This design was run with a modified .lib file in place of the original IHP SG13G2 PDK's. Gate delays, capacitances and power were changed (see the excerpt below), so these are not the results of the original IHP SG13G2. The PDK's .lef, .gds and wire RC files are unchanged.

`src/rtl/bp_sat_table.sv`:
```
// bp_sat_table: direct-mapped table of saturating branch counters.
// Lookups return the counter one cycle later, and a same-index update
// in that cycle is bypassed through. The table self-initialises after
// reset at one entry per cycle.
// Optional macro BP_GSHARE_EN: XOR a global history register into
// both the lookup and the update index.
// Ports:
//   clk, reset      : clock, synchronous active-high reset
//   pred_req/pc/rdy : lookup request, lookup PC, lookups accepted
//   pred_vld/taken  : lookup result valid, predicted direction
//   pred_ctr        : raw counter of the looked-up entry
//   upd_vld/pc      : resolved branch present, its PC
//   upd_taken       : resolved branch outcome
module bp_sat_table #(
  parameter int PC_W     = 32,
  parameter int INDEX_W  = 6,
  parameter int CTR_W    = 2,
  parameter int INIT_CTR = (1 << (CTR_W - 1)) - 1
) (
  input  logic             clk,
  input  logic             reset,
  input  logic             pred_req,
  input  logic [PC_W-1:0]  pred_pc,
  output logic             pred_rdy,
  output logic             pred_vld,
  output logic             pred_taken,
  output logic [CTR_W-1:0] pred_ctr,
  input  logic             upd_vld,
  input  logic [PC_W-1:0]  upd_pc,
  input  logic             upd_taken
);

  localparam int DEPTH = 1 << INDEX_W;

  localparam logic [0:0] S_INIT  = 1'b0;
  localparam logic [0:0] S_READY = 1'b1;

  localparam logic [CTR_W-1:0] CTR_MAX  = '1;
  localparam logic [CTR_W-1:0] CTR_ZERO = '0;
  localparam logic [CTR_W-1:0] CTR_ONE  = CTR_W'(1);
  localparam logic [CTR_W-1:0] CTR_INIT = CTR_W'(INIT_CTR);

  logic [0:0]         state;
  logic [INDEX_W-1:0] init_addr;
  logic [CTR_W-1:0]   table_q [DEPTH];

  logic               ready;
  logic               pred_fire;
  logic               upd_fire;
  logic [INDEX_W-1:0] pred_idx;
  logic [INDEX_W-1:0] upd_idx;
  logic [CTR_W-1:0]   upd_old;
  logic [CTR_W-1:0]   upd_new;
  logic [CTR_W-1:0]   pred_val;

  logic               wr_en;
  logic [INDEX_W-1:0] wr_addr;
  logic [CTR_W-1:0]   wr_data;

  // PC bits outside the index field never matter.
  logic unused_pc;
  assign unused_pc = ^{pred_pc, upd_pc};

  assign ready     = (state == S_READY);
  assign pred_rdy  = ready & ~reset;
  assign pred_fire = pred_req & pred_rdy;
  assign upd_fire  = upd_vld & ready & ~reset;

`ifdef BP_GSHARE_EN
  logic [INDEX_W-1:0] ghr;

  // Both indices use the pre-shift history.
  always_ff @(posedge clk) begin
    if (reset) begin
      ghr <= '0;
    end else if (upd_fire) begin
      ghr <= {ghr[INDEX_W-2:0], upd_taken};
    end
  end

  assign pred_idx = pred_pc[INDEX_W+1:2] ^ ghr;
  assign upd_idx  = upd_pc[INDEX_W+1:2] ^ ghr;
`else
  assign pred_idx = pred_pc[INDEX_W+1:2];
  assign upd_idx  = upd_pc[INDEX_W+1:2];
`endif

  assign upd_old = table_q[upd_idx];

  always_comb begin
    upd_new = upd_old;
    if (upd_taken) begin
      if (upd_old != CTR_MAX) begin
        upd_new = upd_old + CTR_ONE;
      end
    end else if (upd_old != CTR_ZERO) begin
      upd_new = upd_old - CTR_ONE;
    end
  end

  // Write-through: a same-index update is visible to the lookup.
  assign pred_val = (upd_fire && (upd_idx == pred_idx))
                  ? upd_new : table_q[pred_idx];

  always_comb begin
    wr_en   = 1'b0;
    wr_addr = upd_idx;
    wr_data = upd_new;
    if (!reset) begin
      unique case (1'b1)
        (state == S_INIT): begin
          wr_en   = 1'b1;
          wr_addr = init_addr;
          wr_data = CTR_INIT;
        end
        upd_fire: begin
          wr_en = 1'b1;
        end
        default: begin
        end
      endcase
    end
  end

  always_ff @(posedge clk) begin
    if (wr_en) begin
      table_q[wr_addr] <= wr_data;
    end
  end

  always_ff @(posedge clk) begin
    if (reset) begin
      state     <= S_INIT;
      init_addr <= '0;
    end else if (state == S_INIT) begin
      init_addr <= init_addr + 1'b1;
      if (&init_addr) begin
        state <= S_READY;
      end
    end
  end

  always_ff @(posedge clk) begin
    if (reset) begin
      pred_vld   <= 1'b0;
      pred_taken <= 1'b0;
      pred_ctr   <= '0;
    end else begin
      pred_vld <= pred_fire;
      if (pred_fire) begin
        pred_ctr   <= pred_val;
        pred_taken <= pred_val[CTR_W-1];
      end
    end
  end

endmodule

```
`config.mk`:
```
export PLATFORM = ihp-sg13g2
export DESIGN_NAME = bp_sat_table
export DESIGN_NICKNAME = d
export VERILOG_FILES = /design/src/rtl/bp_sat_table.sv
export SDC_FILE = /design/constraint.sdc
export NUM_CORES = 1
export LEC_CHECK = 0
export BUFFER_PORTS_ARGS = -buffer_cell sg13g2_buf_1
export CAP_MARGIN = 0
export CORE_UTILIZATION = 59
export DETAILED_ROUTE_END_ITERATION = 8
export LIB_FILES = /design/modified/sg13g2_stdcell_typ_1p20V_25C.lib
export PLACE_DENSITY = 0.84
export SYNTH_ARGS = -nofsm -noshare
export SYNTH_HDL_FRONTEND = slang
export SYNTH_SLANG_ARGS = --single-unit
```
`constraint.sdc`:
```
create_clock -name clk -period 2.1 [get_ports clk]
set_input_delay 0.42 -clock clk [delete_from_list [all_inputs] [get_ports clk]]
set_output_delay 0.42 -clock clk [all_outputs]
set_load 0.02 [all_outputs]
```
`ihp-sg13g2_excerpts/config.mk`:
```
# From ihp-sg13g2/config.mk (excerpt)
# The design's config.mk overrides what is set with ?=.
export DONT_USE_CELLS += \
sg13g2_lgcp_1 \
sg13g2_sighold \
sg13g2_slgcp_1 \
sg13g2_dfrbp_2
export IO_PLACER_V ?= Metal2
export IO_PLACER_H ?= Metal3
export MIN_ROUTING_LAYER    ?= Metal2
export MAX_ROUTING_LAYER    ?= Metal5
```
`ihp-sg13g2_excerpts/tech.lef`:
```
# From ihp-sg13g2/lef/sg13g2_tech.lef (excerpt)
LAYER Metal2
  TYPE ROUTING ;
  DIRECTION VERTICAL ;
  PITCH 0.48 ;
  WIDTH 0.20 ;
END Metal2
LAYER Metal3
  TYPE ROUTING ;
  DIRECTION HORIZONTAL ;
  PITCH 0.42 ;
  WIDTH 0.20 ;
END Metal3
LAYER Metal4
  TYPE ROUTING ;
  DIRECTION VERTICAL ;
  PITCH 0.48 ;
  WIDTH 0.20 ;
END Metal4
LAYER Metal5
  TYPE ROUTING ;
  DIRECTION HORIZONTAL ;
  PITCH 0.42 ;
  WIDTH 0.20 ;
END Metal5
# From ihp-sg13g2/lef/sg13g2_stdcell.lef (excerpt)
SITE CoreSite
  CLASS CORE ;
  SIZE 0.48 BY 3.78 ;
END CoreSite
```
`ihp-sg13g2_excerpts/setRC.tcl`:
```
# From ihp-sg13g2/setRC.tcl (excerpt)
# Resistance in kohm and capacitance in pF, per um of wire. Final timing uses extracted values instead.
set_layer_rc -layer Metal2 -resistance 2.53519E-03 -capacitance 1.69121E-04
set_layer_rc -layer Metal3 -resistance 1.54329E-03 -capacitance 1.82832E-04
set_layer_rc -layer Metal4 -resistance 6.31424E-04 -capacitance 1.66454E-04
set_layer_rc -layer Metal5 -resistance 6.84051E-04 -capacitance 8.57431E-05
set_wire_rc -signal -resistance 2.07259E-03 -capacitance 1.73072E-04
set_wire_rc -clock -resistance 2.48603E-03 -capacitance 1.44812E-04
```
`ihp-sg13g2_excerpts/modified/cells.lib`:
```
/* modified .lib: these are not the original PDK's values */
/* Excerpt of the modified library that the flow read. It holds, for a selection of cell families,
   the type with the most total area after synthesis of run 1. It also covers part of the worst
   setup path after synthesis of run 1. Delay tables are given for some arcs of that path, cut to
   the rows and columns near its slews and loads. Of an arc's conditions, only those that set its
   delay on the path are kept. Further tables are examples, with their first few index points only.
   Everything else is left out. */
/* /design/modified/sg13g2_stdcell_typ_1p20V_25C.lib (modified) */
library (sg13g2_stdcell_typ_1p20V_25C) {
  delay_model : table_lookup;
  capacitive_load_unit (1,pf);
  leakage_power_unit : "1pW";
  time_unit : "1ns";
  voltage_unit : "1V";
  input_threshold_pct_fall : 50;
  input_threshold_pct_rise : 50;
  nom_voltage : 1.2;
  output_threshold_pct_fall : 50;
  output_threshold_pct_rise : 50;
  slew_lower_threshold_pct_fall : 20;
  slew_lower_threshold_pct_rise : 20;
  slew_upper_threshold_pct_fall : 80;
  slew_upper_threshold_pct_rise : 80;
  power_lut_template (POWER_7x7ds1) {
    variable_1 : input_transition_time;
    variable_2 : total_output_net_capacitance;
  }
  lu_table_template (TIMING_DELAY_7x7ds1) {
    variable_1 : input_net_transition;
    variable_2 : total_output_net_capacitance;
  }
  power_lut_template (passive_POWER_7x1ds1) {
    variable_1 : input_transition_time;
  }
  cell (sg13g2_a21oi_2) {
    area : 14.5152;
    cell_leakage_power : 281.604;
    pin (Y) {
      direction : "output";
      function : "!((A1*A2)+B1)";
      max_capacitance : 0.6;
      timing () {
        related_pin : "A1";
        timing_sense : negative_unate;
        timing_type : combinational;
        cell_fall (TIMING_DELAY_7x7ds1) {
          index_1 ("0.0186, 0.0966, 0.174");
          index_2 ("0.001, 0.0468");
          values ( \
            "0.0332069, 0.122939", \
            "0.058626, 0.161607", \
            "0.0742121, 0.19549" \
          );
        }
      }
    }
    pin (A1) {
      direction : "input";
      capacitance : 0.00616182;
    }
    pin (A2) {
      direction : "input";
      capacitance : 0.0064451;
    }
    pin (B1) {
      direction : "input";
      capacitance : 0.00597852;
    }
  }
  cell (sg13g2_a221oi_1) {
    area : 14.5152;
    pin (Y) {
      direction : "output";
      function : "!((A1*A2)+(B1*B2)+C1)";
      max_capacitance : 0.3;
      timing () {
        related_pin : "A2";
        timing_sense : negative_unate;
        timing_type : combinational;
        when : "(A1 * B1 * !B2 * !C1)";
        cell_rise (TIMING_DELAY_7x7ds1) {
          index_1 ("0.0186, 0.0966");
          index_2 ("0.001, 0.0234");
          values ( \
            "0.109131, 0.292817", \
            "0.136977, 0.321819" \
          );
        }
      }
    }
    pin (A1) {
      direction : "input";
      capacitance : 0.00314454;
    }
    pin (A2) {
      direction : "input";
      capacitance : 0.00318262;
    }
    pin (B1) {
      direction : "input";
      capacitance : 0.0031;
    }
    pin (B2) {
      direction : "input";
      capacitance : 0.00320183;
    }
    pin (C1) {
      direction : "input";
      capacitance : 0.00302725;
    }
  }
  cell (sg13g2_and2_1) {
    area : 9.072;
    cell_leakage_power : 224.304;
    pin (X) {
      direction : "output";
      function : "(A*B)";
      max_capacitance : 0.3;
      timing () {
        related_pin : "A";
        timing_sense : positive_unate;
        timing_type : combinational;
        cell_rise (TIMING_DELAY_7x7ds1) {
          index_1 ("0.0186, 0.0966, 0.174");
          index_2 ("0.001, 0.0234");
          values ( \
            "0.0450823, 0.0918558", \
            "0.0669713, 0.114407", \
            "0.0813355, 0.129333" \
          );
        }
      }
    }
    pin (A) {
      direction : "input";
      capacitance : 0.00373756;
    }
    pin (B) {
      direction : "input";
      capacitance : 0.0037281;
    }
  }
  cell (sg13g2_buf_1) {
    area : 7.2576;
    cell_leakage_power : 148.928;
    pin (X) {
      direction : "output";
      function : "A";
      max_capacitance : 0.3;
    }
    pin (A) {
      direction : "input";
      capacitance : 0.00296504;
    }
  }
  cell (sg13g2_buf_8) {
    area : 23.5872;
    pin (X) {
      direction : "output";
      function : "A";
      max_capacitance : 2.4;
      timing () {
        related_pin : "A";
        timing_sense : positive_unate;
        timing_type : combinational;
        cell_rise (TIMING_DELAY_7x7ds1) {
          index_1 ("0.174, 0.3294");
          index_2 ("0.001, 0.1872");
          values ( \
            "0.0851587, 0.139864", \
            "0.110768, 0.168687" \
          );
        }
      }
    }
    pin (A) {
      direction : "input";
      capacitance : 0.0112212;
    }
  }
  cell (sg13g2_dfrbpq_1) {
    area : 48.9888;
    cell_leakage_power : 908.718;
    pin (Q) {
      direction : "output";
      function : "IQ";
      max_capacitance : 0.3;
      timing () {
        related_pin : "CLK";
        timing_sense : non_unate;
        timing_type : rising_edge;
        cell_rise (TIMING_DELAY_7x7ds1) {
          index_1 ("0.0186, 0.0966, 0.174");
          index_2 ("0.001, 0.0234");
          values ( \
            "0.106292, 0.150658", \
            "0.13184, 0.176597", \
            "0.149295, 0.19397" \
          );
        }
      }
    }
    pin (CLK) {
      direction : "input";
      capacitance : 0.00360058;
      internal_power () {
        rise_power (passive_POWER_7x1ds1) {
          index_1 ("0.0186, 0.0966, 0.174");
          values ( \
            "0.00751182, 0.00724914, 0.00726709" \
          );
        }
      }
    }
    pin (D) {
      direction : "input";
      capacitance : 0.00184551;
    }
    pin (RESET_B) {
      direction : "input";
      capacitance : 0.00661266;
    }
    ff (IQ,IQN) {
      clear : "RESET_B'";
      clocked_on : "CLK";
      next_state : "D";
    }
  }
  cell (sg13g2_inv_1) {
    area : 5.4432;
    cell_leakage_power : 140.497;
    pin (Y) {
      direction : "output";
      function : "!(A)";
      max_capacitance : 0.3;
      timing () {
        related_pin : "A";
        timing_sense : negative_unate;
        timing_type : combinational;
        cell_rise (TIMING_DELAY_7x7ds1) {
          index_1 ("0.0186, 0.0966");
          index_2 ("0.001, 0.0234");
          values ( \
            "0.0193308, 0.0798031", \
            "0.0374434, 0.119736" \
          );
        }
      }
    }
    pin (A) {
      direction : "input";
      capacitance : 0.00392841;
    }
  }
  cell (sg13g2_mux2_1) {
    area : 18.144;
    pin (X) {
      direction : "output";
      function : "(!S*A0)+(S*A1)";
      max_capacitance : 0.3;
      timing () {
        related_pin : "A1";
        timing_sense : positive_unate;
        timing_type : combinational;
        cell_fall (TIMING_DELAY_7x7ds1) {
          index_1 ("0.0186, 0.0966, 0.174");
          index_2 ("0.001, 0.0234");
          values ( \
            "0.0999033, 0.176921", \
            "0.132535, 0.21057", \
            "0.15728, 0.237504" \
          );
        }
      }
    }
    pin (A0) {
      direction : "input";
      capacitance : 0.00325324;
    }
    pin (A1) {
      direction : "input";
      capacitance : 0.00337499;
    }
    pin (S) {
      direction : "input";
      capacitance : 0.00590886;
    }
  }
  cell (sg13g2_mux4_1) {
    area : 38.1024;
    cell_leakage_power : 609.117;
    pin (X) {
      direction : "output";
      function : "(A0*(!S0*!S1))+(A1*(S0*!S1))+(A2*(!S0*S1))+(A3*(S0*S1))";
      max_capacitance : 0.3;
      internal_power () {
        related_pin : "S1";
        rise_power (POWER_7x7ds1) {
          index_1 ("0.0186, 0.0966");
          index_2 ("0.001, 0.0234");
          values ( \
            "0.00468498, 0.00487347", \
            "0.00486982, 0.00509813" \
          );
        }
      }
    }
    pin (A0) {
      direction : "input";
      capacitance : 0.00325541;
    }
    pin (A1) {
      direction : "input";
      capacitance : 0.0032289;
    }
    pin (A2) {
      direction : "input";
      capacitance : 0.00325383;
    }
    pin (A3) {
      direction : "input";
      capacitance : 0.00332609;
    }
    pin (S0) {
      direction : "input";
      capacitance : 0.00965107;
    }
    pin (S1) {
      direction : "input";
      capacitance : 0.00587112;
    }
  }
  cell (sg13g2_nand2_1) {
    area : 7.2576;
    cell_leakage_power : 129.181;
    pin (Y) {
      direction : "output";
      function : "!(A*B)";
      max_capacitance : 0.3;
      internal_power () {
        related_pin : "B";
        rise_power (POWER_7x7ds1) {
          index_1 ("0.0186, 0.0966, 0.174");
          index_2 ("0.001, 0.0234");
          values ( \
            "0.00113171, 0.00121731", \
            "0.0010432, 0.00113833", \
            "0.0011107, 0.00110255" \
          );
        }
      }
    }
    pin (A) {
      direction : "input";
      capacitance : 0.00369399;
    }
    pin (B) {
      direction : "input";
      capacitance : 0.00381199;
    }
  }
  cell (sg13g2_nand4_1) {
    area : 10.8864;
    pin (Y) {
      direction : "output";
      function : "!(A*B*C*D)";
      max_capacitance : 0.3;
      timing () {
        related_pin : "C";
        timing_sense : negative_unate;
        timing_type : combinational;
        cell_fall (TIMING_DELAY_7x7ds1) {
          index_1 ("0.0186, 0.0966");
          index_2 ("0.001, 0.0234, 0.039");
          values ( \
            "0.04593, 0.149126, 0.22018", \
            "0.0608072, 0.166519, 0.237815" \
          );
        }
      }
    }
    pin (A) {
      direction : "input";
      capacitance : 0.00367492;
    }
    pin (B) {
      direction : "input";
      capacitance : 0.00385324;
    }
    pin (C) {
      direction : "input";
      capacitance : 0.00387721;
    }
    pin (D) {
      direction : "input";
      capacitance : 0.00383916;
    }
  }
  cell (sg13g2_nor2_1) {
    area : 7.2576;
    cell_leakage_power : 97.8497;
    pin (Y) {
      direction : "output";
      function : "!(A+B)";
      max_capacitance : 0.3;
      timing () {
        related_pin : "A";
        timing_sense : negative_unate;
        timing_type : combinational;
        cell_rise (TIMING_DELAY_7x7ds1) {
          index_1 ("0.0186, 0.0966");
          index_2 ("0.001, 0.0234, 0.039");
          values ( \
            "0.0251687, 0.10375, 0.157618", \
            "0.0393664, 0.122424, 0.176473" \
          );
        }
      }
    }
    pin (A) {
      direction : "input";
      capacitance : 0.00328393;
    }
    pin (B) {
      direction : "input";
      capacitance : 0.00315258;
    }
  }
  cell (sg13g2_o21ai_1) {
    area : 9.072;
    cell_leakage_power : 163.366;
    pin (Y) {
      direction : "output";
      function : "!((A1+A2)*B1)";
      max_capacitance : 0.3;
      timing () {
        related_pin : "A1";
        timing_sense : negative_unate;
        timing_type : combinational;
        cell_rise (TIMING_DELAY_7x7ds1) {
          index_1 ("0.0186, 0.0966, 0.174");
          index_2 ("0.001, 0.0234, 0.039");
          values ( \
            "0.0454522, 0.152066, 0.225069", \
            "0.0648368, 0.174102, 0.247297", \
            "0.0774411, 0.19296, 0.266423" \
          );
        }
      }
    }
    pin (A1) {
      direction : "input";
      capacitance : 0.0034727;
    }
    pin (A2) {
      direction : "input";
      capacitance : 0.00344082;
    }
    pin (B1) {
      direction : "input";
      capacitance : 0.00330592;
    }
  }
  cell (sg13g2_or3_1) {
    area : 12.7008;
    cell_leakage_power : 134.115;
    pin (X) {
      direction : "output";
      function : "(A+B+C)";
      max_capacitance : 0.3;
      timing () {
        related_pin : "C";
        timing_sense : positive_unate;
        timing_type : combinational;
        cell_rise (TIMING_DELAY_7x7ds1) {
          index_1 ("0.0966, 0.174, 0.3294");
          index_2 ("0.001, 0.0234");
          values ( \
            "0.0713383, 0.122944", \
            "0.0888734, 0.141391", \
            "0.11356, 0.168776" \
          );
        }
      }
    }
    pin (A) {
      direction : "input";
      capacitance : 0.00373569;
    }
    pin (B) {
      direction : "input";
      capacitance : 0.00363979;
    }
    pin (C) {
      direction : "input";
      capacitance : 0.00346044;
    }
  }
  cell (sg13g2_tiehi) {
    area : 7.2576;
    cell_leakage_power : 109.745;
    pin (L_HI) {
      direction : "output";
      function : "1";
    }
  }
  cell (sg13g2_xor2_1) {
    area : 14.5152;
    cell_leakage_power : 369.634;
    pin (X) {
      direction : "output";
      function : "(A^B)";
      max_capacitance : 0.3;
      timing () {
        related_pin : "A";
        timing_sense : non_unate;
        timing_type : combinational;
        cell_rise (TIMING_DELAY_7x7ds1) {
          index_1 ("0.0186, 0.0966, 0.174");
          index_2 ("0.001, 0.0234");
          values ( \
            "0.0399338, 0.129654", \
            "0.0593909, 0.152162", \
            "0.071298, 0.171108" \
          );
        }
      }
    }
    pin (A) {
      direction : "input";
      capacitance : 0.00718159;
    }
    pin (B) {
      direction : "input";
      capacitance : 0.00641951;
    }
  }
}
```
# results with the modified .lib
Yosys cells after proc, flatten, opt, wreduce, memory -nomap -nowiden. Memory sizes are Yosys's and may differ from the RTL's. Cells that the tools add are included.

Bitwise operators: 6. Multiplexer cells: 14. Eq/ne operators: 2. Add/sub/neg operators: 3. Reductions and logical operators: 4.

Operators by type and width (number): 2-to-1 mux 2 bit (6); 2-to-1 mux 6 bit (2); adder 6 x 1 -> 6 bit (second input constant) (1); equality test 6 bit (1); 2-to-1 mux 1 bit (6); AND reduction 6 bit (1); AND 1 bit (4); adder 2 x 1 -> 2 bit (second input constant) (1); != test 2 bit (second input constant) (1); NOT 1 bit (2); nonzero test 2 bit (1); OR reduction 2 bit (1); subtractor 2 x 1 -> 2 bit (second input constant) (1); logical AND 1 bit (1).

Register bits after elaboration: 11. Bits in writable memories: 128. Memories kept: 1. Output and inout port bits: 5. Bits of input ports: 69.

Memories: table_q (words 64, bits a word 2, rd ports 2, clocked after memory_dff 0, write ports 1, line 45) `logic [CTR_W-1:0] table_q [DEPTH];`.

Longest topological paths before layout. Gate-level depths: netlist of run 1.

Depth after elaboration: 7. Gate-level depth with buffers: 12. Mapped depth without buffers: 8.

Least setup slack after synthesis of run 1. OpenSTA, ideal clock, no wires.

Path type: input port to flip-flop. From: input upd_pc[4]. To: memory table_q[26][0]. Slack: 413 ps. Setup time: 82 ps. Data required time: 2018 ps. Stages on the path: 11. Arrival: 1605 ps. Cell sequence: buf_16 buf_16 mux4_1 mux2_1 a221oi_1 or3_1 nand4_1 a221oi_1 buf_8 buf_16 a21oi_2.

Cells in the longest elaborated chain, start to end: 6. Elaborated cells on any way between the ends: 12. Classes of those cells: add/sub (2); eq/ne (1); mux (7); reduce/logical (1); memory (1).

RTL lines: from (decl) (line 29) `input logic [PC_W-1:0] upd_pc,`; memory (64 x 2 bit); subtractor 2 x 1 -> 2 bit (tied with other cells) (line 97) `upd_new = upd_old - CTR_ONE;`; 2-to-1 mux 2 bit (on tied branches) (line 96, 93); 2-to-1 mux 2 bit (line 92) `if (upd_taken) begin`; 2-to-1 mux 2 bit (line 110) `unique case (1'b1)`; 2-to-1 mux 2 bit (line 109) `if (!reset) begin`; to (decl) (line 45).

Parallel ways exist; a longest one is shown, timed or not.

Final worst setup path of run 1.
From: input upd_pc[4]. To: memory table_q[46][1].

Same word-level chain as after synthesis.

Cells and area after synthesis of run 1, for the excerpt's cell types.
Cells by type: dfrbpq_1 (number 138, area of all instances 6760.5 um2); mux4_1 (number 69, area of all instances 2629.1 um2); nand2_1 (number 151, area of all instances 1095.9 um2); nor2_1 (number 143, area of all instances 1037.8 um2); a21oi_2 (number 60, area of all instances 870.9 um2); or3_1 (number 65, area of all instances 825.6 um2); o21ai_1 (number 70, area of all instances 635.0 um2); buf_1 (number 57, area of all instances 413.7 um2); mux2_1 (number 16, area of all instances 290.3 um2); and2_1 (number 19, area of all instances 172.4 um2); xor2_1 (number 9, area of all instances 130.6 um2); a221oi_1 (number 6, area of all instances 87.1 um2); nand4_1 (number 7, area of all instances 76.2 um2); buf_8 (number 3, area of all instances 70.8 um2); inv_1 (number 10, area of all instances 54.4 um2); tiehi (number 1, area of all instances 7.3 um2); other types (17) (number 111, area of all instances 1478.4 um2); total (number 935, area of all instances 16635.9 um2).

Cell delays on the worst setup path before layout of run 1. OpenSTA, ideal clock, no wires.

Path type: input port to flip-flop. Arrival at the input port: 0.4200 ns.

Arcs: buf_16 (pins A -> X, edge in and out rise -> rise, input transition 0.0000 ns, fanout 4, output load 0.0571 pF, cell delay 0.0418 ns, arrival at the output 0.4618 ns); buf_16 (pins A -> X, edge in and out rise -> rise, input transition 0.0196 ns, fanout 10, output load 0.1262 pF, cell delay 0.0585 ns, arrival at the output 0.5203 ns); mux4_1 (pins S0 -> X, edge in and out rise -> fall, input transition 0.0324 ns, fanout 1, output load 0.0033 pF, cell delay 0.2165 ns, arrival at the output 0.7369 ns); mux2_1 (pins A1 -> X, edge in and out fall -> fall, input transition 0.0407 ns, fanout 2, output load 0.0064 pF, cell delay 0.1276 ns, arrival at the output 0.8645 ns); a221oi_1 (pins A2 -> Y, edge in and out fall -> rise, input transition 0.0464 ns, fanout 1, output load 0.0036 pF, cell delay 0.1404 ns, arrival at the output 1.0050 ns); or3_1 (pins C -> X, edge in and out rise -> rise, input transition 0.1057 ns, fanout 4, output load 0.0149 pF, cell delay 0.1054 ns, arrival at the output 1.1103 ns); nand4_1 (pins C -> Y, edge in and out rise -> fall, input transition 0.0552 ns, fanout 1, output load 0.0031 pF, cell delay 0.0628 ns, arrival at the output 1.1732 ns); a221oi_1 (pins B2 -> Y, edge in and out fall -> rise, input transition 0.0603 ns, fanout 1, output load 0.0114 pF, cell delay 0.1987 ns, arrival at the output 1.3719 ns); buf_8 (pins A -> X, edge in and out rise -> rise, input transition 0.1939 ns, fanout 10, output load 0.1490 pF, cell delay 0.1323 ns, arrival at the output 1.5041 ns); buf_16 (pins A -> X, edge in and out rise -> rise, input transition 0.0644 ns, fanout 10, output load 0.0610 pF, cell delay 0.0648 ns, arrival at the output 1.5690 ns); a21oi_2 (pins A1 -> Y, edge in and out rise -> fall, input transition 0.0223 ns, fanout 1, output load 0.0019 pF, cell delay 0.0361 ns, arrival at the output 1.6051 ns).

Arrival: 1.6051 ns. Data required time: 2.0179 ns. Slack: 0.4128 ns.

# results with the modified .lib
==> results.toml, run 1 <==
[status]
status = "complete, but fails checks"
violations = "max-fanout violations"

[floorplanning]
die_w_microns = 202.9
io_pins = 74
n_tap_cell = 0
rows = 44
die_h_microns = 202.9
die-area_sq_um = 41180
start_util = 0.5971
core_area_sq_um = 27860

[clock_network]
cts_tree = "done"
post-cts-setup-buffers = 0
cts_max_level = 5
cts_made_buffers = 49
cts.sink_count = 138
postCtsResizedCells = 0
clk_pin_slew_worst_paths_ps = 20
clock-root-buffer = "buf_8"
hold_buffers = 0
clk_path_buf_depth = 3
clk_latency_ps = 290

[logic_synthesis]
netlist_area_sq_um = 16640
syn_avg_cell_area_sq_um = 17.79
seq_area_frac_synth = 0.4064
synth_warnings = 1
synth-compound-area-share = 0.1122
synth-main-ff-cell = "dfrbpq_1"
synth_top_area_cell = "dfrbpq_1"
synth_simple_gate_area_frac = 0.2246
yosysMostFrequentCell = "nand2_1"
synth_top_area_share = 0.4064
yosysUniqueCellTypes = 33
synth_mux_area_frac = 0.1755
ys_seq_elements = 138
yosys-top-cells-area = "dfrbpq_1 (41%), mux4_1 (16%), nand2_1 (6.6%)"
synth_common_cells = "nand2_1 (151), nor2_1 (143), dfrbpq_1 (138)"
synth_xor_area_frac = 0.008725
synth_comb_area_leader = "simple AND/OR/NAND/NOR gates"
syn_inst = 935

[critical_path]
crit_start = "upd_pc[4]"
end_kind = "flip-flop"
startpoint_type = "input pin"
crit_required_ps = 2300
reg2reg_to = "table_q[58][0]$_DFFE_PP_"
crit_arrival_ps = 2130
r2r_cells = 10
reg2reg_slack_ps = 610
critPathMaxFanout = 8
crit_type = "input pin to flip-flop"
r2r_start = "table_q[27][1]$_DFFE_PP_"

[min_path]
hp-class = "flip-flop to flip-flop"
worstHoldStart = "table_q[15][1]$_DFFE_PP_"
hold_depth = 2
holdPathEnd = "table_q[15][1]$_DFFE_PP_"

[placed_design]
gp_congestion = 0.4812
numPortBuffers = 21
pre_cts_ws_ps = -41.62
dp_cells = 1090
dpl-instance-area_sq_um = 17550
dp_hpwl_mm = 23.65

[timing]
setup_viol_count_final = 0
drv_fanout = 1
slew_violations = 0
worst_pin_slew_ps = 323.1
relSlewSlack = 0.8712
tns_ps = 0
hold_viol = 0
rsz0062_at_grt = "false"
clock_skew_ps = 8.205
finalCriticalPeriod_ps = 1935
max_freq_ghz = 0.5169
hold_slack_ps = 193.0
timing.final.crit_share = 0.9213
finalWorstSetupSlack_ps = 165.2

[job]
maxCapViolations = 0

[grt]
grt_max_degree = 17
grt_pass1_vias = 7614
antenna_found_initial = 0
grt_first_pass_wirelength_mm = 52.92
grt.overflow.total = 0
track_usage = 0.1112

[pwr]
peakVddDrop_mv = 4.954
power.total_mw = 6.980
leakage_nw = 1174
power_density_nw_per_um2 = 365.3

[finish]
fin_cells = 1149
insertedDiodeCount = 0
area_growth_pct = 14.85
drive_above_1_share = 0.1297
final_cell_area_sq_um = 19110
fin_util = 0.6858
nets = 1210

[route]
vias = 7849
postRouteAntennaNets = 0
viasPerCell = 6.831
firstDrtPassIters = 5
drc = 0
wl_per_cell_microns = 29.70
wirelength_mm = 34.12
first_iter_violations = 574
==> placed cells by master, fill, tap and decap left out, types with 2 or more instances in the layout <==
master,netlist,final
nand2_1,151,151
nand4_1,7,7
a21oi_2,60,60
buf_8,3,45
nand2b_1,3,3
a21o_1,4,4
xor2_1,9,9
or3_1,65,65
a22oi_1,8,8
inv_1,10,20
nor4_1,2,2
nand3b_1,6,6
o21ai_1,70,70
nor2_1,143,143
nor3_1,7,7
or2_1,7,7
a221oi_1,6,6
buf_4,12,7
and2_1,19,19
a21oi_1,15,15
mux4_1,69,69
buf_2,8,19
buf_1,57,69
and4_1,3,3
nand3_1,18,18
dfrbpq_1,138,138
mux2_1,16,16
buf_16,9,16
tiehi,1,138
nor2b_1,6,6
==> state kept, by name, summed over array words and instances (netlist names) <==
| signal | count |
|---|---|
| pred_ctr | 1 |
| pred_vld | 1 |
| pred_taken | 1 |
| table_q | 128 |
| init_addr | 6 |
| ready | 1 |
==> how the worst max path moves through the flow <==
| stage | cells after the start | endpoint | slack [ps] |
|---|---|---|---|
| after floorplan | 11 | table_q[26][0]$_DFFE_PP_ | 410 |
| after global placement | 12 | table_q[53][0]$_DFFE_PP_ | -10 |
| after detailed placement | 13 | table_q[60][1]$_DFFE_PP_ | -40 |
| after CTS | 12 | table_q[46][1]$_DFFE_PP_ | 210 |
| after global routing | 13 | table_q[60][1]$_DFFE_PP_ | 110 |
| final | 12 | table_q[46][1]$_DFFE_PP_ | 170 |
==> report_power, final <==
group / internal (mW) / switching (mW)
Combinational: 0.336 / 0.543
Sequential: 2.70 / 0.179
Clock: 2.02 / 1.20
Total: 5.06 / 1.92
==> routing by layer <==
layer,global-route usage,wire (microns),vias to the layer above
Metal1,-,-,3748
Metal5,0,42,-
Metal4,0.008549,2937,6
Metal2,0.2853,16770,3641
Metal3,0.1657,14380,454
==> cell type report <==
class | count | area, sq um
fill | 1242 | 8754
multi-input combinational | 696 | 8667
sequential | 138 | 6760
clock buffer | 49 | 1504
timing repair buffer | 107 | 1058
tie | 138 | 1002
inverter | 11 | 61.69
clock inverter | 10 | 54.43
==> worst max-delay path: stages <==
cell and delay [ps]:
buf_1 180, buf_2 190, mux4_1 290, mux2_1 130, a22oi_1 100, a22oi_1 180
a221oi_1 220, buf_4 140, buf_8 70, buf_1 90, or3_1 80, o21ai_1 40
==> cell families (layout without fill, tap and decap cells) <==
group,after synthesis,count (layout)
buffers and inverters,100,177
XOR/XNOR,10,10
flip-flops,138,138
AND/OR/NAND/NOR,438,438
AO/OA/AOI/OAI,163,163
multiplexers,85,85
other,1,138
No activity file was read; power rests on OpenSTA's default activity.
==> inputs of run 2 (changes only) <==
- ABC_AREA: default -> 1
# results with the modified .lib
==> run 2 against run 1 <==
  * The run still ends with max-fanout violations unresolved
  * Setup slack improved by 360 ps
  * Critical path depth increased by 6
  * Count of clock-buffer cells in the layout stayed put
  * Utilization grew 0.92 points
  * First-iteration DRC count is 16% higher
  * Largest cell class unchanged
  * Largest power group unchanged
==> results.toml, run 2 <==
[status]
status = "complete, but fails checks"
violations = "max-fanout violations"

[clock_network]
clk_pin_slew_worst_paths_ps = 20
hold_buffers = 0
postCtsResizedCells = 0
clk_latency_ps = 290
clk_path_buf_depth = 3
cts.sink_count = 138
cts_max_level = 5
post-cts-setup-buffers = 0
cts_tree = "done"
clock-root-buffer = "buf_8"
cts_made_buffers = 49

[grt]
grt_pass1_vias = 8432
grt_first_pass_wirelength_mm = 55.12
grt_max_degree = 17
track_usage = 0.1210
antenna_found_initial = 0
grt.overflow.total = 0

[pwr]
power_frac_seq = 0.423
p_switching_mw = 2.068
peakVddDrop_mv = 9.118
power_density_nw_per_um2 = 383.6
switching_share = 0.2907
clkPwrFrac = 0.452
internal-power_mw = 5.044
power_frac_comb = 0.125
leakage_nw = 1052

[floorplanning]
start_util = 0.5979
die-area_sq_um = 39780
rows = 43
core_area_sq_um = 26680
die_w_microns = 199.4
die_h_microns = 199.4
io_pins = 74
n_tap_cell = 0

[logic_synthesis]
syn_avg_cell_area_sq_um = 12.92
netlist_area_sq_um = 15950
yosysMostFrequentCell = "nand2_1"
seq_area_frac_synth = 0.4237
synth_warnings = 1
yosysUniqueCellTypes = 28
yosys-top-cells-area = "dfrbpq_1 (42%), nand2_1 (19%), nand3_1 (8.5%)"
synth_top_area_share = 0.4237
synth_common_cells = "nand2_1 (428), nand3_1 (150), o21ai_1 (148)"
synth_top_area_cell = "dfrbpq_1"
synth-main-ff-cell = "dfrbpq_1"
syn_inst = 1235
ys_seq_elements = 138

[placed_design]
dp_hpwl_mm = 25.78
pre_cts_ws_ps = 234.7
gp_congestion = 0.5220
numPortBuffers = 21

[timing]
hold_viol = 0
finalCriticalPeriod_ps = 1576
drv_fanout = 1
worst_pin_slew_ps = 327.4
slew_violations = 0
setup_viol_count_final = 0
max_freq_ghz = 0.6347
rsz0062_at_grt = "false"
timing.final.crit_share = 0.7503
finalWorstSetupSlack_ps = 524.3
relSlewSlack = 0.8694
hold_slack_ps = 190.1
clock_skew_ps = 10.88
tns_ps = 0

[critical_path]
critPathMaxFanout = 8
startpoint_type = "input pin"
crit_arrival_ps = 1780
end_kind = "flip-flop"
crit_type = "input pin to flip-flop"
crit_required_ps = 2300

[finish]
final_cell_mix = "nand2_1 (428), nand3_1 (150), o21ai_1 (148)"
area_growth_pct = 16.23
final_common_cell = "nand2_1"
insertedDiodeCount = 0
num-fill-cells = 1335
drive_above_1_share = 0.05751
nets = 1539
largest-register = "table_q"
largest_reg_flops = 128
reg_top3 = "table_q x128, init_addr x6"

[route]
firstDrtPassIters = 4
wl_per_cell_microns = 24.07
viasPerCell = 5.984
postRouteAntennaNets = 0
vias = 8844
first_iter_violations = 666
drc = 0
wirelength_mm = 35.58

[job]
maxCapViolations = 0

[min_path]
hp-class = "flip-flop to flip-flop"
## run 2: power groups by stage
stage                     sequential, mW  combinational (mW)  clock, mW
final                               3.01               0.892       3.21
after detailed placement            3.02               0.859          0
after global placement              3.01               0.824          0
after floorplan                     2.94               0.679          0
after global routing                3.04                1.01       3.35
after CTS                           3.01               0.869       3.22
## run 2: per-layer routing
metal | vias to the layer above | wire [microns] | track usage
Metal1 | 4448 | - | -
Metal2 | 3958 | 16850 | 0.2943
Metal3 | 426 | 15460 | 0.1885
Metal4 | 12 | 3181 | 0.01325
Metal5 | - | 91 | 0
## run 2: kinds of logic after synthesis
group | share of synthesized area
and+or+nand+nor | 0.4068
DFF | 0.4237
other | 0.0004549
xor gates and xnor gates | 0.005459
AOI/OAI and AO/OA | 0.08962
buffers and inverters | 0.07392
## run 2: worst max-delay path, cell delays in order
cell	delay [ps]
buf_1	160
buf_1	180
buf_1	150
nand2_1	50
nand3_1	30
nand3_1	60
nand3_1	40
nand2_1	40
nand2_1	30
nand2_1	30
nor2b_1	30
nor2_1	20
nand2_1	20
nand2_1	60
nor2b_1	70
buf_1	170
buf_1	150
o21ai_1	50
## run 2: area by class of cell
class | instances | area, sq um | share of cell area
clock buffer | 49 | 1504 | 0.08112
multi-input combinational | 970 | 8007 | 0.4318
tie | 138 | 1002 | 0.05401
inverter | 57 | 342.9 | 0.01849
sequential | 138 | 6760 | 0.3646
timing repair buffer | 116 | 872.7 | 0.04706
clock inverter | 10 | 54.43 | 0.002935
## run 2: path summary, 6_finish.rpt
kind	startpoint	to	slack [ps]	cells past startpoint
worst max-delay path	upd_pc[4]	table_q[33][0]$_DFFE_PP_	520	18
worst min-delay path	table_q[31][0]$_DFFE_PP_	table_q[31][0]$_DFFE_PP_	190	2
worst max register to register	ready$_SDFF_PP0_	table_q[62][0]$_DFFE_PP_	870	9
worst min register to register	table_q[31][0]$_DFFE_PP_	table_q[31][0]$_DFFE_PP_	190	2
## run 2: metrics by stage
| stage | util | power, mW | cell area, sq um | std cells |
|---|---|---|---|---|
| finish | 0.6950 | 7.113 | 18540 | 1478 |
| floorplan | - | 3.618 | 16950 | 1372 |
| global placement | 0.6365 | 3.834 | 16980 | 1419 |
| global route | 0.6950 | 7.398 | 18540 | 1478 |
| CTS | 0.6950 | 7.098 | 18540 | 1478 |
| detailed placement | 0.6365 | 3.875 | 16980 | 1419 |
==> inputs of run 3 (changes only) <==
- clock period: 2.1 -> 1.6 ns (I/O delays scaled with it)
# results with the modified .lib
==> run 3 against run 2 <==
  * Clock skew rose by 24 ps
  * Largest cell class unchanged
  * Setup slack got worse by 190 ps
  * Largest power group unchanged
  * Die area did not move
  * Utilization rose by 1.8 points
  * Combinational power rose by 40%
  * Highest routed layer unchanged
  * The flow still finishes with violations (max-fanout violations)
  * Critical endpoint is now table_q[43][1]$_DFFE_PP_
  * Count of clock-buffer cells in the layout did not move
  * Via count rose by 2.8%
  * Global-route usage rose by 0.26 points
  * Critical path type unchanged
==> results.toml, run 3 (same netlist as run 2, synthesis figures left out) <==
[status]
status = "complete, but fails checks"
violations = "max-fanout violations"

[timing]
worst_pin_slew_ps = 240.3
relSlewSlack = 0.9042
finalWorstSetupSlack_ps = 331.5
finalCriticalPeriod_ps = 1269
hold_slack_ps = 160.1
rsz0062_at_grt = "false"
timing.final.crit_share = 0.7928
slew_violations = 0
setup_viol_count_final = 0
max_freq_ghz = 0.7883
drv_fanout = 1
clock_skew_ps = 34.83
tns_ps = 0
hold_viol = 0

[min_path]
worstHoldStart = "pred_req"
hp-class = "input pin to flip-flop"
holdPathEnd = "pred_vld$_SDFF_PP0_"
hold_depth = 3

[critical_path]
critical-path-max-stage-delay_ps = 140
reg2reg_slack_ps = 470
reg2reg_to = "table_q[34][0]$_DFFE_PP_"
startpoint_type = "input pin"
crit_required_ps = 1790
crit_type = "input pin to flip-flop"
r2r_cells = 8
end_kind = "flip-flop"
r2r_start = "ready$_SDFF_PP0_"
slowest_stage = "buf_1"
crit_top_cell = "nand2_1"
path_cells = "buf_1, buf_2, buf_1, nand2_1, nand2_1, nor2_1, nor2_1, nand2_1, nand2_1, nand2_1, nand3_1, nand3_1, nand2_1, nand2_1, nand2_1, nand2_1, buf_4, buf_4, o21ai_1"
crit_arrival_ps = 1460
critPathMaxFanout = 8

[clock_network]
postCtsResizedCells = 0
clk_latency_ps = 310
clock-root-buffer = "buf_8"
cts.sink_count = 138
post-cts-setup-buffers = 0
cts_tree = "done"
clk_pin_slew_worst_paths_ps = 20
hold_buffers = 0
cts_made_buffers = 49
cts_max_level = 5
clk_path_buf_depth = 3

[pwr]
switching_share = 0.2902
clkPwrFrac = 0.447
power_frac_seq = 0.420
power_frac_comb = 0.133
internal-power_mw = 6.677
power_density_nw_per_um2 = 494.8
leakage_nw = 1015
p_switching_mw = 2.731
peakVddDrop_mv = 19.39
power.total_mw = 9.409

[route]
firstDrtPassIters = 4
wl_per_cell_microns = 24.40
first_iter_violations = 682
postRouteAntennaNets = 0
drc = 0
vias = 9091
viasPerCell = 6.057
wirelength_mm = 36.63

[floorplanning]
die_h_microns = 199.4
n_tap_cell = 0
core_area_sq_um = 26680
die-area_sq_um = 39780
io_pins = 74
start_util = 0.5979
die_w_microns = 199.4
rows = 43

[job]
maxCapViolations = 0

[placed_design]
dpl-instance-area_sq_um = 17460
gp_congestion = 0.5246
pre_cts_ws_ps = 79.22
dp_hpwl_mm = 26.82
numPortBuffers = 21

[finish]
largest_reg_flops = 128
reg_top3 = "table_q x128, init_addr x6"
area_growth_pct = 19.19
insertedDiodeCount = 0
final_common_cell = "nand2_1"
final_cell_area_sq_um = 19010
nets = 1562
num-fill-cells = 1312
final_cell_mix = "nand2_1 (428), nand3_1 (150), o21ai_1 (148)"
largest-register = "table_q"
drive_above_1_share = 0.08594

[grt]
antenna_found_initial = 0
track_usage = 0.1236
grt_first_pass_wirelength_mm = 56.67
grt_pass1_vias = 8481
grt.overflow.total = 0
grt_max_degree = 17
[run 3: changes by cell type in the layout (fill, tap and decap cells not counted), sizes merged]
cell  before  now
buf      165  188
[run 3: stage by stage]
stage / cells / utilization
finish: 1501 / 0.7126
global route: 1501 / 0.7126
CTS: 1501 / 0.7126
detailed placement: 1442 / 0.6542
global placement: 1442 / 0.6542
floorplan: 1372 / -
[run 3: routing by layer]
layer,wire length (microns),GRT usage,up-vias
Metal1,-,-,4502
Metal2,17580,0.3082,4055
Metal3,15560,0.1871,525
Metal4,3398,0.01280,9
Metal5,85,0,-
[run 3: power groups by stage]
stage / Clock (mW) / Sequential, mW / Combinational [mW]
after floorplan: 0 / 3.86 / 0.891
after detailed placement: 0 / 3.96 / 1.20
after global routing: 4.40 / 3.99 / 1.39
after global placement: 0 / 3.95 / 1.15
after CTS: 4.22 / 3.95 / 1.22
final: 4.21 / 3.96 / 1.25
[run 3: worst max-delay path by stage]
stage | slack (ps) | endpoint | from | cells after the start
after detailed placement | 80 | table_q[43][1]$_DFFE_PP_ | upd_pc[4] | 19
after global placement | 110 | table_q[43][1]$_DFFE_PP_ | upd_pc[4] | 19
after global routing | 240 | table_q[63][0]$_DFFE_PP_ | upd_pc[4] | 18
after CTS | 370 | table_q[21][0]$_DFFE_PP_ | upd_pc[4] | 18
final | 330 | table_q[43][1]$_DFFE_PP_ | upd_pc[4] | 19
after floorplan | 480 | table_q[62][0]$_DFFE_PP_ | upd_pc[4] | 16
[run 3: critical path: cells and delay by family]
family                 cells  cell delay [ps]
AOI/OAI and AO/OA          1               60
buffers and inverters      5              530
and+or+nand+nor           13              550
[run 3: layout make-up]
cell class / count / area, sq um / area share
flip-flops and latches: 138 / 6760 / 0.3555
tie cells: 138 / 1002 / 0.05267
inverters: 57 / 342.9 / 0.01803
clock inverters: 10 / 54.43 / 0.002863
clock buffers: 49 / 1504 / 0.07910
repair buffers: 139 / 1344 / 0.07071
multi-input cells: 970 / 8007 / 0.4211
